==> src/rtl/fetch_stage.sv <==
// Instruction-fetch stage: owns the PC, issues in-order requests to a variable-latency
// instruction memory and buffers returned words in a small queue drained by decode.
module fetch_stage #(
   parameter logic [31:0] RESET_PC = 32'h0000_0000,
   parameter int unsigned QDEPTH   = 4
) (
   input  logic        clk,
   input  logic        rst,
   input  logic        br_selE,
   input  logic [31:0] br_targetE,
   output logic        imem_req_valid,
   input  logic        imem_req_ready,
   output logic [31:0] imem_addr,
   input  logic        imem_rsp_valid,
   input  logic [31:0] imem_rsp_data,
   output logic        instr_validD,
   input  logic        instr_readyD,
   output logic [31:0] instrD,
   output logic [31:0] pcD
);

   localparam int unsigned PW = $clog2(QDEPTH);
   localparam int unsigned CW = PW + 1;
   localparam logic [CW:0] QDEPTH_EXT = QDEPTH[CW:0];
   localparam logic [31:0] NOP = 32'h0000_0013;

   typedef struct packed {
      logic [31:0] pc;
      logic [31:0] instr;
   } entry_t;

   logic [31:0]   pc_q, pc_d;
   logic [31:0]   r_q, r_d;
   logic [CW-1:0] c_q, c_d;
   logic [CW-1:0] p_q, p_d;
   logic [CW-1:0] x_q, x_d;
   logic [PW-1:0] head_q, head_d;
   logic [PW-1:0] tail_q, tail_d;
   entry_t        queue_mem [QDEPTH];

   logic        req_fire;
   logic        enq;
   logic        deq;
   logic [31:0] target;
   logic [CW:0] inflight;
   logic        unused_target_bits;

   // Targets are word aligned; the low two bits carry no information.
   assign target             = {br_targetE[31:2], 2'b00};
   assign unused_target_bits = ^br_targetE[1:0];

   // Credit check counts every slot already promised: queued words plus requests in flight.
   assign inflight       = {1'b0, p_q} + {1'b0, c_q};
   assign imem_req_valid = !rst && !br_selE && (inflight < QDEPTH_EXT);
   assign imem_addr      = pc_q;
   assign req_fire       = imem_req_valid && imem_req_ready;

   assign instr_validD = (c_q != '0);
   assign instrD       = instr_validD ? queue_mem[head_q].instr : NOP;
   assign pcD          = instr_validD ? queue_mem[head_q].pc    : 32'h0000_0000;

   always_comb begin
      // NOTE: every variable gets a default first so no path through the block infers a latch.
      pc_d   = pc_q;
      r_d    = r_q;
      c_d    = c_q;
      p_d    = p_q;
      x_d    = x_q;
      head_d = head_q;
      tail_d = tail_q;
      enq    = 1'b0;
      deq    = 1'b0;

      if (br_selE) begin
         pc_d   = target;
         r_d    = target;
         c_d    = '0;
         head_d = '0;
         tail_d = '0;
         p_d    = p_q - CW'(imem_rsp_valid);
         x_d    = p_d;
      end else begin
         if (req_fire) begin
            pc_d = pc_q + 32'd4;
         end
         p_d = p_q + CW'(req_fire) - CW'(imem_rsp_valid);

         // Responses that belong to a redirected-away path are counted off before enqueueing.
         if (imem_rsp_valid) begin
            if (x_q != '0) begin
               x_d = x_q - CW'(1);
            end else begin
               enq    = 1'b1;
               r_d    = r_q + 32'd4;
               tail_d = tail_q + PW'(1);
            end
         end

         deq = instr_validD && instr_readyD;
         if (deq) begin
            head_d = head_q + PW'(1);
         end
         c_d = c_q + CW'(enq) - CW'(deq);
      end
   end

   // NOTE: sequential state uses non-blocking assignments so all flops update from pre-edge values.
   always_ff @(posedge clk) begin
      if (rst) begin
         pc_q   <= RESET_PC;
         r_q    <= RESET_PC;
         c_q    <= '0;
         p_q    <= '0;
         x_q    <= '0;
         head_q <= '0;
         tail_q <= '0;
      end else begin
         pc_q   <= pc_d;
         r_q    <= r_d;
         c_q    <= c_d;
         p_q    <= p_d;
         x_q    <= x_d;
         head_q <= head_d;
         tail_q <= tail_d;
      end
   end

   // NOTE: the queue storage is not reset; an entry is only visible once the count covers it.
   always_ff @(posedge clk) begin
      if (enq && !rst) begin
         queue_mem[tail_q] <= '{pc: r_q, instr: imem_rsp_data};
      end
   end

endmodule
==> config.mk <==
export PLATFORM = ihp-sg13g2
export DESIGN_NAME = fetch_stage
export DESIGN_NICKNAME = d
export VERILOG_FILES = /design/src/rtl/fetch_stage.sv
export SDC_FILE = /design/constraint.sdc
export NUM_CORES = 1
export LEC_CHECK = 0
export ABC_CLOCK_PERIOD_IN_PS = 2029
export BUFFER_PORTS_ARGS = -buffer_cell sg13g2_buf_2
export CAP_MARGIN = 20
export CELL_PAD_IN_SITES_DETAIL_PLACEMENT = 0
export CELL_PAD_IN_SITES_GLOBAL_PLACEMENT = 2
export CORE_MARGIN = 18
export CORE_UTILIZATION = 47
export DETAILED_ROUTE_END_ITERATION = 10
export PLACE_DENSITY_LB_ADDON = 0.2
export SYNTH_ARGS = -nofsm -noshare
export SYNTH_HDL_FRONTEND = slang
export SYNTH_SLANG_ARGS = --single-unit
==> constraint.sdc <==
create_clock -name clk -period 2.03 [get_ports clk]
set_input_delay 0.3045 -clock clk [delete_from_list [all_inputs] [get_ports clk]]
set_output_delay 0.3045 -clock clk [all_outputs]
set_load 0.02 [all_outputs]
==> ihp-sg13g2_excerpts/config.mk <==
# Some lines of ihp-sg13g2/config.mk
# A value set with ?= is a default, which the design's own settings replace.
export DONT_USE_CELLS += \
sg13g2_lgcp_1 \
sg13g2_sighold \
sg13g2_slgcp_1 \
sg13g2_dfrbp_2
export CORE_MARGIN ?= 17.5
export PLACE_DENSITY ?= 0.65
export MIN_ROUTING_LAYER    ?= Metal2
export MAX_ROUTING_LAYER    ?= Metal5
==> ihp-sg13g2_excerpts/tech.lef <==
# Some lines of ihp-sg13g2/lef/sg13g2_tech.lef
LAYER Metal1
  TYPE ROUTING ;
  DIRECTION HORIZONTAL ;
  PITCH 0.42 ;
  WIDTH 0.16 ;
END Metal1
LAYER Metal2
  TYPE ROUTING ;
  DIRECTION VERTICAL ;
  PITCH 0.48 ;
  WIDTH 0.20 ;
END Metal2
LAYER Metal3
  TYPE ROUTING ;
  DIRECTION HORIZONTAL ;
  PITCH 0.42 ;
  WIDTH 0.20 ;
END Metal3
LAYER Metal4
  TYPE ROUTING ;
  DIRECTION VERTICAL ;
  PITCH 0.48 ;
  WIDTH 0.20 ;
END Metal4
LAYER Metal5
  TYPE ROUTING ;
  DIRECTION HORIZONTAL ;
  PITCH 0.42 ;
  WIDTH 0.20 ;
END Metal5
# Some lines of ihp-sg13g2/lef/sg13g2_stdcell.lef
SITE CoreSite
  CLASS CORE ;
  SIZE 0.48 BY 3.78 ;
END CoreSite
==> ihp-sg13g2_excerpts/setRC.tcl <==
# Some lines of ihp-sg13g2/setRC.tcl
# Resistance in kohm and capacitance in pF, per um of wire. Final timing uses extracted values instead.
set_layer_rc -layer Metal2 -resistance 2.53519E-03 -capacitance 1.69121E-04
set_layer_rc -layer Metal3 -resistance 1.54329E-03 -capacitance 1.82832E-04
set_layer_rc -layer Metal4 -resistance 6.31424E-04 -capacitance 1.66454E-04
set_layer_rc -layer Metal5 -resistance 6.84051E-04 -capacitance 8.57431E-05
set_wire_rc -signal -resistance 2.07259E-03 -capacitance 1.73072E-04
set_wire_rc -clock -resistance 2.48603E-03 -capacitance 1.44812E-04
==> ihp-sg13g2_excerpts/cells.lib <==
/* Excerpt of the cell library that the flow read, with its values unchanged. Cells: for some kinds
   of gate, the type with the most total area after synthesis (run 1). Some cells of the worst setup
   path after layout (run 1) are included. Delay tables are given for some arcs of that path, cut to
   the rows and columns near its slews and loads. Of an arc's conditions, only those that set its
   delay on the path are kept. Everything else is left out. */
/* ihp-sg13g2/lib/sg13g2_stdcell_typ_1p20V_25C.lib */
library (sg13g2_stdcell_typ_1p20V_25C) {
  delay_model : table_lookup;
  capacitive_load_unit (1,pf);
  leakage_power_unit : "1pW";
  time_unit : "1ns";
  voltage_unit : "1V";
  nom_temperature : 25;
  nom_voltage : 1.2;
  operating_conditions (sg13g2_stdcell_typ_1p20V_25C) {
    process : 1;
    temperature : 25;
    voltage : 1.2;
  }
  lu_table_template (TIMING_DELAY_7x7ds1) {
    variable_1 : input_net_transition;
    variable_2 : total_output_net_capacitance;
  }
  cell (sg13g2_and2_1) {
    area : 9.072;
    cell_leakage_power : 137.61;
    pin (X) {
      direction : "output";
      function : "(A*B)";
      timing () {
        related_pin : "B";
        timing_sense : positive_unate;
        timing_type : combinational;
        cell_fall (TIMING_DELAY_7x7ds1) {
          index_1 ("0.0186, 0.0966, 0.174");
          index_2 ("0.001, 0.0234");
          values ( \
            "0.0614448, 0.117965", \
            "0.0973659, 0.155017", \
            "0.120862, 0.179861" \
          );
        }
      }
    }
    pin (A) {
      direction : "input";
      capacitance : 0.00254256;
      rise_capacitance : 0.00254437;
      fall_capacitance : 0.00254074;
    }
    pin (B) {
      direction : "input";
      capacitance : 0.00253612;
      rise_capacitance : 0.0025895;
      fall_capacitance : 0.00248274;
    }
  }
  cell (sg13g2_buf_1) {
    area : 7.2576;
    pin (X) {
      direction : "output";
      function : "A";
      timing () {
        related_pin : "A";
        timing_sense : positive_unate;
        timing_type : combinational;
        cell_rise (TIMING_DELAY_7x7ds1) {
          index_1 ("0.174, 0.3294");
          index_2 ("0.0648, 0.108, 0.18");
          values ( \
            "0.286279, 0.406452, 0.606907", \
            "0.317797, 0.437829, 0.63809" \
          );
        }
      }
    }
    pin (A) {
      direction : "input";
      capacitance : 0.00226339;
      rise_capacitance : 0.00229273;
      fall_capacitance : 0.00223405;
    }
  }
  cell (sg13g2_buf_2) {
    area : 9.072;
    pin (X) {
      direction : "output";
      function : "A";
      timing () {
        related_pin : "A";
        timing_sense : positive_unate;
        timing_type : combinational;
        cell_fall (TIMING_DELAY_7x7ds1) {
          index_1 ("0.0186, 0.0966, 0.174");
          index_2 ("0.001, 0.0468, 0.078");
          values ( \
            "0.0610477, 0.122568, 0.157706", \
            "0.0973287, 0.160149, 0.195372", \
            "0.121182, 0.185907, 0.221283" \
          );
        }
      }
    }
    pin (A) {
      direction : "input";
      capacitance : 0.00261926;
      rise_capacitance : 0.002663;
      fall_capacitance : 0.00257552;
    }
  }
  cell (sg13g2_dfrbpq_1) {
    area : 48.9888;
    cell_leakage_power : 510.516;
    pin (Q) {
      direction : "output";
      function : "IQ";
      timing () {
        related_pin : "CLK";
        timing_sense : non_unate;
        timing_type : rising_edge;
        cell_rise (TIMING_DELAY_7x7ds1) {
          index_1 ("0.0186, 0.0966, 0.174");
          index_2 ("0.039, 0.0648, 0.108");
          values ( \
            "0.264872, 0.336742, 0.456284", \
            "0.303134, 0.374646, 0.494267", \
            "0.328671, 0.400172, 0.519756" \
          );
        }
      }
    }
    pin (CLK) {
      direction : "input";
      capacitance : 0.00276968;
      rise_capacitance : 0.00296935;
      fall_capacitance : 0.00253673;
    }
    pin (D) {
      direction : "input";
      capacitance : 0.00141962;
      rise_capacitance : 0.00140953;
      fall_capacitance : 0.00142972;
    }
    pin (RESET_B) {
      direction : "input";
      capacitance : 0.00508666;
      rise_capacitance : 0.00509659;
      fall_capacitance : 0.00507838;
    }
    ff (IQ,IQN) {
      clear : "RESET_B'";
      clocked_on : "CLK";
      next_state : "D";
    }
  }
  cell (sg13g2_mux2_1) {
    area : 18.144;
    cell_leakage_power : 246.339;
    pin (X) {
      direction : "output";
      function : "(!S*A0)+(S*A1)";
    }
    pin (A0) {
      direction : "input";
      capacitance : 0.00278055;
      rise_capacitance : 0.00282301;
      fall_capacitance : 0.00273808;
    }
    pin (A1) {
      direction : "input";
      capacitance : 0.00288461;
      rise_capacitance : 0.0029269;
      fall_capacitance : 0.00284232;
    }
    pin (S) {
      direction : "input";
      capacitance : 0.00505031;
      rise_capacitance : 0.00509659;
      fall_capacitance : 0.00500403;
    }
  }
  cell (sg13g2_mux4_1) {
    area : 38.1024;
    pin (X) {
      direction : "output";
      function : "(A0*(!S0*!S1))+(A1*(S0*!S1))+(A2*(!S0*S1))+(A3*(S0*S1))";
      timing () {
        related_pin : "S0";
        timing_sense : negative_unate;
        timing_type : combinational;
        when : "(A2 * !A3 * S1)";
        cell_fall (TIMING_DELAY_7x7ds1) {
          index_1 ("0.3294, 0.6408, 1.263");
          index_2 ("0.001, 0.0234");
          values ( \
            "0.296848, 0.377372", \
            "0.352369, 0.433161", \
            "0.432988, 0.514317" \
          );
        }
      }
    }
    pin (A0) {
      direction : "input";
      capacitance : 0.0027824;
      rise_capacitance : 0.00282588;
      fall_capacitance : 0.00273892;
    }
    pin (A1) {
      direction : "input";
      capacitance : 0.00275974;
      rise_capacitance : 0.00280055;
      fall_capacitance : 0.00271894;
    }
    pin (A2) {
      direction : "input";
      capacitance : 0.00278105;
      rise_capacitance : 0.0028228;
      fall_capacitance : 0.0027393;
    }
    pin (A3) {
      direction : "input";
      capacitance : 0.00284281;
      rise_capacitance : 0.00288339;
      fall_capacitance : 0.00280222;
    }
    pin (S0) {
      direction : "input";
      capacitance : 0.00824878;
      rise_capacitance : 0.00983066;
      fall_capacitance : 0.0066669;
    }
    pin (S1) {
      direction : "input";
      capacitance : 0.00501805;
      rise_capacitance : 0.0050733;
      fall_capacitance : 0.0049628;
    }
  }
}
The excerpt's cells in the synthesized netlist (run 1)
{"lib_cell": "dfrbpq_1", "count": 323, "area_um2": 15823.4}
{"lib_cell": "mux2_1", "count": 257, "area_um2": 4663.0}
{"lib_cell": "mux4_1", "count": 62, "area_um2": 2362.3}
{"lib_cell": "and2_1", "count": 78, "area_um2": 707.6}
{"lib_cell": "buf_1", "count": 65, "area_um2": 471.7}
{"lib_cell": "buf_2", "count": 19, "area_um2": 172.4}
{"lib_cell": "types not in the excerpt (32)", "count": 458, "area_um2": 4979.9}
{"lib_cell": "all cells", "count": 1262, "area_um2": 29180.4}

Slew, load and delay along the final worst setup path (run 1)
With extracted wires. A load is pins plus wire; the timer also models wire resistance, so a delay can differ from the table's value at that load.
{"block": "layout_path_start", "path_kind": "reg2out", "launch_clock_arrival_ns": 0.3194}
{"lib_cell": "dfrbpq_1", "pins": "CLK->Q", "edges": "rise->rise", "wire_delay_in_ns": 0.0000, "in_slew_ns": 0.0258, "fanout": 6, "output_load_pF": 0.0576, "arc_delay_ns": 0.3194}
{"lib_cell": "buf_1", "pins": "A->X", "edges": "rise->rise", "wire_delay_in_ns": 0.0003, "in_slew_ns": 0.2373, "fanout": 8, "output_load_pF": 0.0861, "arc_delay_ns": 0.3572}
{"lib_cell": "mux4_1", "pins": "S0->X", "edges": "rise->fall", "wire_delay_in_ns": 0.0001, "in_slew_ns": 0.3536, "fanout": 1, "output_load_pF": 0.0032, "arc_delay_ns": 0.3092}
{"lib_cell": "and2_1", "pins": "B->X", "edges": "fall->fall", "wire_delay_in_ns": 0.0000, "in_slew_ns": 0.0453, "fanout": 1, "output_load_pF": 0.0107, "arc_delay_ns": 0.0983}
{"lib_cell": "buf_2", "pins": "A->X", "edges": "fall->fall", "wire_delay_in_ns": 0.0002, "in_slew_ns": 0.0430, "fanout": 1, "output_load_pF": 0.0241, "arc_delay_ns": 0.1034}
{"block": "layout_capture", "t_arrival_ns": 1.5078, "required_time_ns": 1.7255, "path_slack_ns": 0.2176}

==> flow_metrics.py, run 1 <==
metrics = {
    "logic_synthesis": {
        "yosys_warnings": 1,
        "yosys.area.top_type": "dfrbpq_1",
        "ys_seq_elements": 323,
        "synthDistinctLibCells": 38,
        "netlist_area_mm2": 0.0292,
        "synth_top_area_share": 0.542,
        "synth_area_leaders": "dfrbpq_1 (54%), mux2_1 (16%), mux4_1 (8.1%), and2_1 (2.4%), a21oi_1 (1.8%)",
        "synth-main-ff-cell": "dfrbpq_1",
        "yosys-top-cells-count": "dfrbpq_1 (323), mux2_1 (257), and2_1 (78)",
        "ys_seq_area_frac": 0.542,
        "yosysMostFrequentCell": "dfrbpq_1",
        "avgSynthCellArea_um2": 23.1,
        "synthesis.instances": 1262,
    },
    "detailed_routing": {
        "wl_metal3_um": 25200,
        "drt-total-wl_um": 53600,
        "drt_first_pass_iters": 4,
        "dr_wl_metal4_um": 712,
        "ant_nets": 0,
        "drt_iter0_markers": 386,
        "vias": 10400,
        "wl_per_cell_um": 29.8,
        "viasPerCell": 5.78,
        "metal2_length_um": 27700,
        "drcViolationCount": 0,
    },
    "critical_path": {
        "reg2reg_from": "p_q[0]",
        "arrival_ns": 1.51,
        "crit_type": "reg2out",
        "critPathMaxFanout": 8,
        "required_ns": 1.73,
        "start_kind": "flip-flop",
        "end_kind": "primary output",
    },
    "timing": {
        "maxClockFrequency_ghz": 0.552,
        "slew_viol_final": 0,
        "period_needed_ns": 1.81,
        "finClkSkew_ns": 0.0109,
        "drv_fanout": 0,
        "whs_ns": 0.169,
        "slew_headroom": 0.800,
        "setup-violations-final": 0,
        "final.setup.tns_ns": 0,
        "period_share": 0.893,
        "hold_viol": 0,
        "worst_pin_slew_ns": 0.502,
        "fin_ws_ns": 0.218,
        "rsz0062_at_grt": "false",
    },
    "global_routing": {
        "grt_max_degree": 9,
        "grt_antenna_before_repair": 0,
        "grt_pass1_wl_um": 82600,
        "track_usage": 0.0861,
        "grt_pass1_vias": 11500,
        "grt_overflow": 0,
    },
    "floorplan": {
        "ioPinCount": 168,
        "nWellTaps": 0,
        "start_util": 0.478,
        "core_mm2": 0.0611,
        "rows": 65,
        "design.die.area_mm2": 0.0813,
        "die_width_um": 285,
        "die_y_um": 285,
    },
    "power": {
        "p_per_area_mw_per_mm2": 480,
        "max-vdd-ir-drop_mv": 8.69,
        "power.leakage_nw": 1850,
        "total_power_mw": 16.9,
    },
    "clocking": {
        "cts_tree": "done",
        "root_buffer": "buf_8",
        "cts_setup_buffers": 0,
        "cts_buffers": 50,
        "cts.hold.buffers_added": 0,
        "clk_latency_ns": 0.32,
        "clockBufferDepth": 3,
        "cts.htree.levels": 3,
        "cts.sinks": 323,
        "clk_pin_slew_ns": 0.03,
        "post_cts_resize_count": 0,
    },
    "cells_and_area": {
        "nets": 1866,
        "fillers": 3120,
        "final_cells": 1802,
        "final_util": 0.575,
        "layout-drive-gt1-share": 0.155,
        "finalInstanceArea_mm2": 0.0351,
        "syn2layout_area_growth_pct": 20.4,
        "insertedDiodeCount": 0,
    },
    "placement": {
        "dpl_worst_slack_ns": 0.228,
        "io_buffers": 161,
        "dp_cells": 1744,
        "dpl_cell_area_mm2": 0.0327,
        "place.gp.congestion": 0.521,
        "dp_hpwl_um": 41100,
    },
    "min_path": {
        "hp-start": "rst",
        "hold_path.class": "in2reg",
    },
    "job": {
        "maxCapViolCount": 0,
    },
    "run_status": {
        "outcome": "finished clean",
    },
}
==> cell usage in the layout (no fill, tap or decap), drive strengths merged, types with 7 or more instances in the layout <==
master and instances:
a22oi 17, and2 78, tiehi 323, and3 11, xnor2 13, nand2 32, mux2 257, nand3 26
mux4 62, nand4 30, xor2 23, nor4 17, or2 12, buf 347, o21ai 39, a21oi 59
nor3 13, dfrbpq 323, a21o 9, inv 13, nor2b 19, nor2 45, nand3b 7, and4 9
==> power breakdown <==
| part | switching, mW | internal (mW) |
|---|---|---|
| registers | 0.279 | 9.50 |
| logic | 0.552 | 0.794 |
| clock network | 1.94 | 3.81 |
==> registers in the layout, summed over array words and instances (netlist names), named ones only <==
name / flops
c_q: 3
head_q: 2
imem_addr: 30
p_q: 3
queue_mem: 248
r_q: 30
tail_q: 2
x_q: 3
==> path summary, 6_finish.rpt <==
check,to,slack [ns],depth (start not counted)
max,pcD[31],0.22,4
min,imem_addr[29],0.17,2
max reg2reg,imem_addr[21],0.34,6
min reg2reg,queue_mem[0][60],0.31,1
==> critical path, cell delays in order (launching register included) <==
cell and delay, ns:
dfrbpq_1 0.32, buf_1 0.36, mux4_1 0.31, and2_1 0.10, buf_2 0.10
==> layout make-up <==
| cell class | instances | area [um2] | share of cell area |
|---|---|---|---|
| Sequential cell | 323 | 15800 | 0.450 |
| Inverter | 13 | 70.8 | 0.00201 |
| Clock buffer | 58 | 2430 | 0.0693 |
| Tie cell | 327 | 2370 | 0.0676 |
| Multi-Input combinational cell | 792 | 11800 | 0.335 |
| Timing Repair Buffer | 289 | 2670 | 0.0761 |
==> kinds of logic (layout without fill, tap and decap cells) <==
kind of cell,after synthesis,in the layout,synth area share
other cells,2,327,0.000497
buf+inv,145,360,0.0544
mux,319,319,0.241
compound gates,129,129,0.0432
simple gates,308,308,0.101
flops,323,323,0.542
xor+xnor,36,36,0.0179
==> routing by layer <==
metal,track usage,part of all wire
Metal3,0.146,0.47
Metal4,0.000689,0.013
Metal2,0.204,0.52
Metal5,0,0
Power figures use the tool's default switching activity.
==> inputs of run 2 (changes only) <==
--- a/config.mk
+++ b/config.mk
@@ -11,7 +11,7 @@
 export CELL_PAD_IN_SITES_DETAIL_PLACEMENT = 0
 export CELL_PAD_IN_SITES_GLOBAL_PLACEMENT = 2
 export CORE_MARGIN = 18
-export CORE_UTILIZATION = 47
+export CORE_UTILIZATION = 35
 export DETAILED_ROUTE_END_ITERATION = 10
 export PLACE_DENSITY_LB_ADDON = 0.2
 export SYNTH_ARGS = -nofsm -noshare
==> flow_metrics.py, run 2 (synthesis results as in run 1) <==
metrics = {
    "run_status": {
        "outcome": "finished clean",
    },
    "clocking": {
        "cts.htree.levels": 3,
        "clockBufferDepth": 3,
        "cts_setup_buffers": 0,
        "cts.hold.buffers_added": 0,
        "cts_buffers": 50,
        "clk_latency_ns": 0.28,
        "clk_pin_slew_ns": 0.03,
        "root_buffer": "buf_16",
        "cts.sinks": 323,
        "cts_tree": "done",
        "post_cts_resize_count": 0,
    },
    "timing": {
        "whs_ns": 0.219,
        "final.setup.tns_ns": 0,
        "slew_headroom": 0.852,
        "drv_fanout": 0,
        "slew_viol_final": 0,
        "hold_viol": 0,
        "rsz0062_at_grt": "false",
        "finClkSkew_ns": 0.00670,
        "period_needed_ns": 1.82,
        "period_share": 0.896,
        "setup-violations-final": 0,
        "worst_pin_slew_ns": 0.371,
        "maxClockFrequency_ghz": 0.550,
    },
    "detailed_routing": {
        "drt-total-wl_um": 57300,
        "drt_first_pass_iters": 4,
        "drt_iter0_markers": 370,
        "ant_nets": 0,
        "vias": 10400,
        "viasPerCell": 5.75,
        "wl_per_cell_um": 31.6,
        "drcViolationCount": 0,
    },
    "global_routing": {
        "grt_pass1_wl_um": 86300,
        "grt_overflow": 0,
        "grt_antenna_before_repair": 0,
        "grt_pass1_vias": 11500,
        "track_usage": 0.0703,
        "grt_max_degree": 9,
    },
    "placement": {
        "io_buffers": 161,
        "dpl_cell_area_mm2": 0.0326,
        "dp_cells": 1755,
        "place.gp.congestion": 0.498,
        "dp_hpwl_um": 43600,
    },
    "job": {
        "maxCapViolCount": 0,
    },
    "cells_and_area": {
        "syn2layout_area_growth_pct": 20.8,
        "insertedDiodeCount": 0,
        "layout-drive-gt1-share": 0.146,
        "multiInputGateArea_mm2": 0.0118,
        "nets": 1877,
        "final_cells": 1813,
        "fillers": 4880,
        "regMostFlops": "queue_mem",
        "finalInstanceArea_mm2": 0.0352,
        "largest_reg_flops": 248,
        "final_cell_mix": "dfrbpq_1 (323), tiehi (323), mux2_1 (257)",
        "seq_area_mm2": 0.0158,
    },
    "floorplan": {
        "rows": 76,
        "nWellTaps": 0,
        "die_width_um": 325,
        "ioPinCount": 168,
        "design.die.area_mm2": 0.105,
        "core_mm2": 0.0829,
        "die_y_um": 325,
        "start_util": 0.352,
    },
    "power": {
        "p_switching_mw": 2.85,
        "pwr-share-clk": 0.357,
        "power.leakage_nw": 3200,
        "seq_power_share": 0.566,
        "max-vdd-ir-drop_mv": 10.5,
        "p_sw_frac": 0.165,
        "p_per_area_mw_per_mm2": 491,
        "combPwrFrac": 0.077,
        "p_int_mw": 14.4,
    },
    "min_path": {
        "hold_depth": 3,
        "hp-start": "br_targetE[13]",
        "hold-path-endpoint": "imem_addr[13]",
        "hold_path.class": "in2reg",
    },
    "critical_path": {
        "start_kind": "flip-flop",
        "reg2reg_from": "c_q[2]",
        "path_cells": "buf_8, buf_2, mux4_1, and2_1, buf_2",
        "end_kind": "primary output",
        "crit_type": "reg2out",
        "reg2reg_depth": 8,
        "cpPeakStageDelay_ns": 0.38,
        "critPathMaxFanout": 8,
        "arrival_ns": 1.51,
        "r2r_slack_ns": 0.46,
        "r2r-end": "imem_addr[11]",
        "required_ns": 1.73,
        "crit_top_cell": "buf_2",
        "cpMaxStageDelayCell": "dfrbpq_1",
    },
}
run 2: cell types whose count changed in the layout (fill, tap and decap cells not counted):
cell,previous run,this run
buf_2,187,189
buf_8,16,2
buf_16,49,58
buf_4,17,5
buf_1,78,104
run 2: through the flow:
| step | util | worst slack, ns | total power [mW] |
|---|---|---|---|
| after floorplan | - | 0.619 | 10.8 |
| after global placement | 0.394 | 0.253 | 11.2 |
| after detailed placement | 0.394 | 0.243 | 11.2 |
| after CTS | 0.425 | 0.106 | 17.4 |
| after global routing | 0.425 | 0.0389 | 17.8 |
| final | 0.425 | 0.211 | 17.3 |
run 2: worst max path at each step:
stage	from	endpoint	slack, ns	cells after the start
global route	c_q[1]	pcD[17]	0.04	7
finish	flip-flop	instrD[10]	0.21	5
global placement	imem_rsp_valid	queue_mem[1][28]	0.25	8
floorplan	flip-flop	instrD[13]	0.62	4
CTS	flip-flop	instrD[12]	0.11	5
detailed placement	br_selE	queue_mem[1][22]	0.24	8
run 2: power groups by stage:
stage	clock (mW)	sequential (mW)	combinational (mW)
global placement	0	9.85	1.34
finish	6.17	9.78	1.34
global route	6.51	9.84	1.48
detailed placement	0	9.86	1.35
floorplan	0	9.74	1.08
CTS	6.28	9.79	1.36
run 2: routing by layer:
| layer | share of wire | track usage | wire length, um |
|---|---|---|---|
| Metal2 | 0.52 | 0.164 | 29800 |
| Metal3 | 0.47 | 0.121 | 27000 |
| Metal4 | 0.0079 | 0 | 451 |
| Metal5 | 0 | 0 | 0 |
run 2: worst max-delay path: cells and delay by family (launching register included):
family | cells | cell delay [ns]
and+or+nand+nor | 1 | 0.09
muxes | 1 | 0.30
buffers and inverters | 3 | 0.47
DFF | 1 | 0.38
run 2: cell type report:
| cell class | instances | share of cell area |
|---|---|---|
| Sequential cell | 323 | 0.449 |
| Clock buffer | 58 | 0.0746 |
| Inverter | 13 | 0.00201 |
| Multi-Input combinational cell | 792 | 0.334 |
| Timing Repair Buffer | 300 | 0.0735 |
| Tie cell | 327 | 0.0673 |
==> inputs of run 3 (changes only) <==
--- a/config.mk
+++ b/config.mk
@@ -14,6 +14,8 @@
 export CORE_UTILIZATION = 35
 export DETAILED_ROUTE_END_ITERATION = 10
 export PLACE_DENSITY_LB_ADDON = 0.2
+export REMOVE_ABC_BUFFERS = 1
+export SETUP_SLACK_MARGIN = 0.02
 export SYNTH_ARGS = -nofsm -noshare
 export SYNTH_HDL_FRONTEND = slang
 export SYNTH_SLANG_ARGS = --single-unit
==> flow_metrics.py, run 3 (synthesis results as in run 1) <==
metrics = {
    "clocking": {
        "cts_setup_buffers": 0,
        "cts_tree": "done",
        "clockBufferDepth": 3,
        "clk_pin_slew_ns": 0.03,
        "post_cts_resize_count": 0,
        "clk_latency_ns": 0.28,
        "cts.htree.levels": 3,
        "root_buffer": "buf_16",
        "cts.sinks": 323,
        "cts_buffers": 50,
        "cts.hold.buffers_added": 0,
    },
    "timing": {
        "rsz0062_at_grt": "false",
        "final.setup.tns_ns": 0,
        "slew_headroom": 0.823,
        "worst_pin_slew_ns": 0.445,
        "maxClockFrequency_ghz": 0.554,
        "period_share": 0.890,
        "period_needed_ns": 1.81,
        "setup-violations-final": 0,
        "drv_fanout": 0,
        "slew_viol_final": 0,
        "finClkSkew_ns": 0.00751,
        "hold_viol": 0,
        "fin_ws_ns": 0.224,
    },
    "critical_path": {
        "critPathMaxFanout": 8,
        "end_kind": "primary output",
        "cpMaxStageDelayCell": "dfrbpq_1",
        "reg2reg_from": "imem_addr[5]",
        "path_cells": "buf_2, mux4_1, and2_1, buf_2",
        "crit_top_cell": "buf_2",
        "arrival_ns": 1.50,
        "cpPeakStageDelay_ns": 0.41,
        "start_kind": "flip-flop",
        "crit_type": "reg2out",
        "required_ns": 1.73,
    },
    "global_routing": {
        "metal2_usage": 0.170,
        "grt_pass1_wl_um": 87200,
        "grt_overflow": 0,
        "grt_use_metal4": 0,
        "grt_busiest_layer": "Metal2",
        "track_usage": 0.0711,
        "grt_antenna_before_repair": 0,
        "grtUsagemetal3": 0.119,
        "grt_pass1_vias": 11600,
        "grt_max_degree": 9,
    },
    "cells_and_area": {
        "multiInputGateArea_mm2": 0.0118,
        "final_cells": 1817,
        "final_cell_mix": "dfrbpq_1 (323), tiehi (323), mux2_1 (257)",
        "syn2layout_area_growth_pct": 21.2,
        "largest_reg_flops": 248,
        "nets": 1881,
        "fillers": 4899,
        "seq_area_mm2": 0.0158,
        "layout-drive-gt1-share": 0.146,
        "regMostFlops": "queue_mem",
        "insertedDiodeCount": 0,
        "finalInstanceArea_mm2": 0.0354,
    },
    "floorplan": {
        "die_y_um": 325,
        "ioPinCount": 168,
        "nWellTaps": 0,
        "core_mm2": 0.0829,
        "start_util": 0.352,
        "die_width_um": 325,
        "design.die.area_mm2": 0.105,
        "rows": 76,
    },
    "detailed_routing": {
        "drcViolationCount": 0,
        "drt-total-wl_um": 57400,
        "drt_first_pass_iters": 4,
        "vias": 10500,
        "viasPerCell": 5.77,
        "drt_iter0_markers": 512,
        "ant_nets": 0,
        "wl_per_cell_um": 31.6,
    },
    "min_path": {
        "hp-start": "br_targetE[13]",
        "hold_path.class": "in2reg",
    },
    "power": {
        "p_per_area_mw_per_mm2": 489,
        "power.leakage_nw": 3180,
        "total_power_mw": 17.3,
        "max-vdd-ir-drop_mv": 8.50,
    },
    "placement": {
        "dp_hpwl_um": 43800,
        "dpl_worst_slack_ns": 0.193,
        "dpl_cell_area_mm2": 0.0327,
        "io_buffers": 161,
        "place.gp.congestion": 0.511,
        "dp_cells": 1759,
    },
    "job": {
        "maxCapViolCount": 0,
    },
    "run_status": {
        "outcome": "finished clean",
    },
}
## run 3: cell count changes in the layout (fill, tap and decap cells not counted)
| cell | delta |
|---|---|
| buf_1 | +3 |
| buf_2 | -5 |
| buf_4 | -1 |
| buf_8 | +7 |
## run 3: through the flow
step | utilization | hold WS [ns]
after floorplan | - | 0.299
after global placement | 0.395 | 0.308
after detailed placement | 0.395 | 0.309
after CTS | 0.427 | 0.180
after global routing | 0.427 | 0.189
final | 0.427 | 0.218
## run 3: per-layer routing
layer   vias to the layer above  routed length (um)
Metal1                     5629                   -
Metal2                     4754               30300
Metal3                       91               26600
Metal4                        5                 374
Metal5                        -                  24
## run 3: final cells by class
type | count | share of cell area
tie | 327 | 0.0671
inverter | 13 | 0.00200
timing repair buffer | 304 | 0.0768
multi-input combinational | 792 | 0.332
clock buffer | 58 | 0.0744
sequential | 323 | 0.447
## run 3: worst max-delay path: cells and delay by family, from the launching register on
kind | cells | cell delay [ns]
buf+inv | 2 | 0.42
simple gates | 1 | 0.11
flops | 1 | 0.41
mux | 1 | 0.29
## run 3: power by group
| group | internal [mW] | switching (mW) |
|---|---|---|
| clock | 4.15 | 2.01 |
| combinational | 0.787 | 0.556 |
| sequential | 9.51 | 0.275 |
## run 3: worst paths after layout
path,depth (start not counted),to,slack (ns)
max,4,pcD[23],0.22
min reg2reg,1,queue_mem[1][58],0.31
max reg2reg,7,imem_addr[23],0.35
min,3,imem_addr[13],0.22
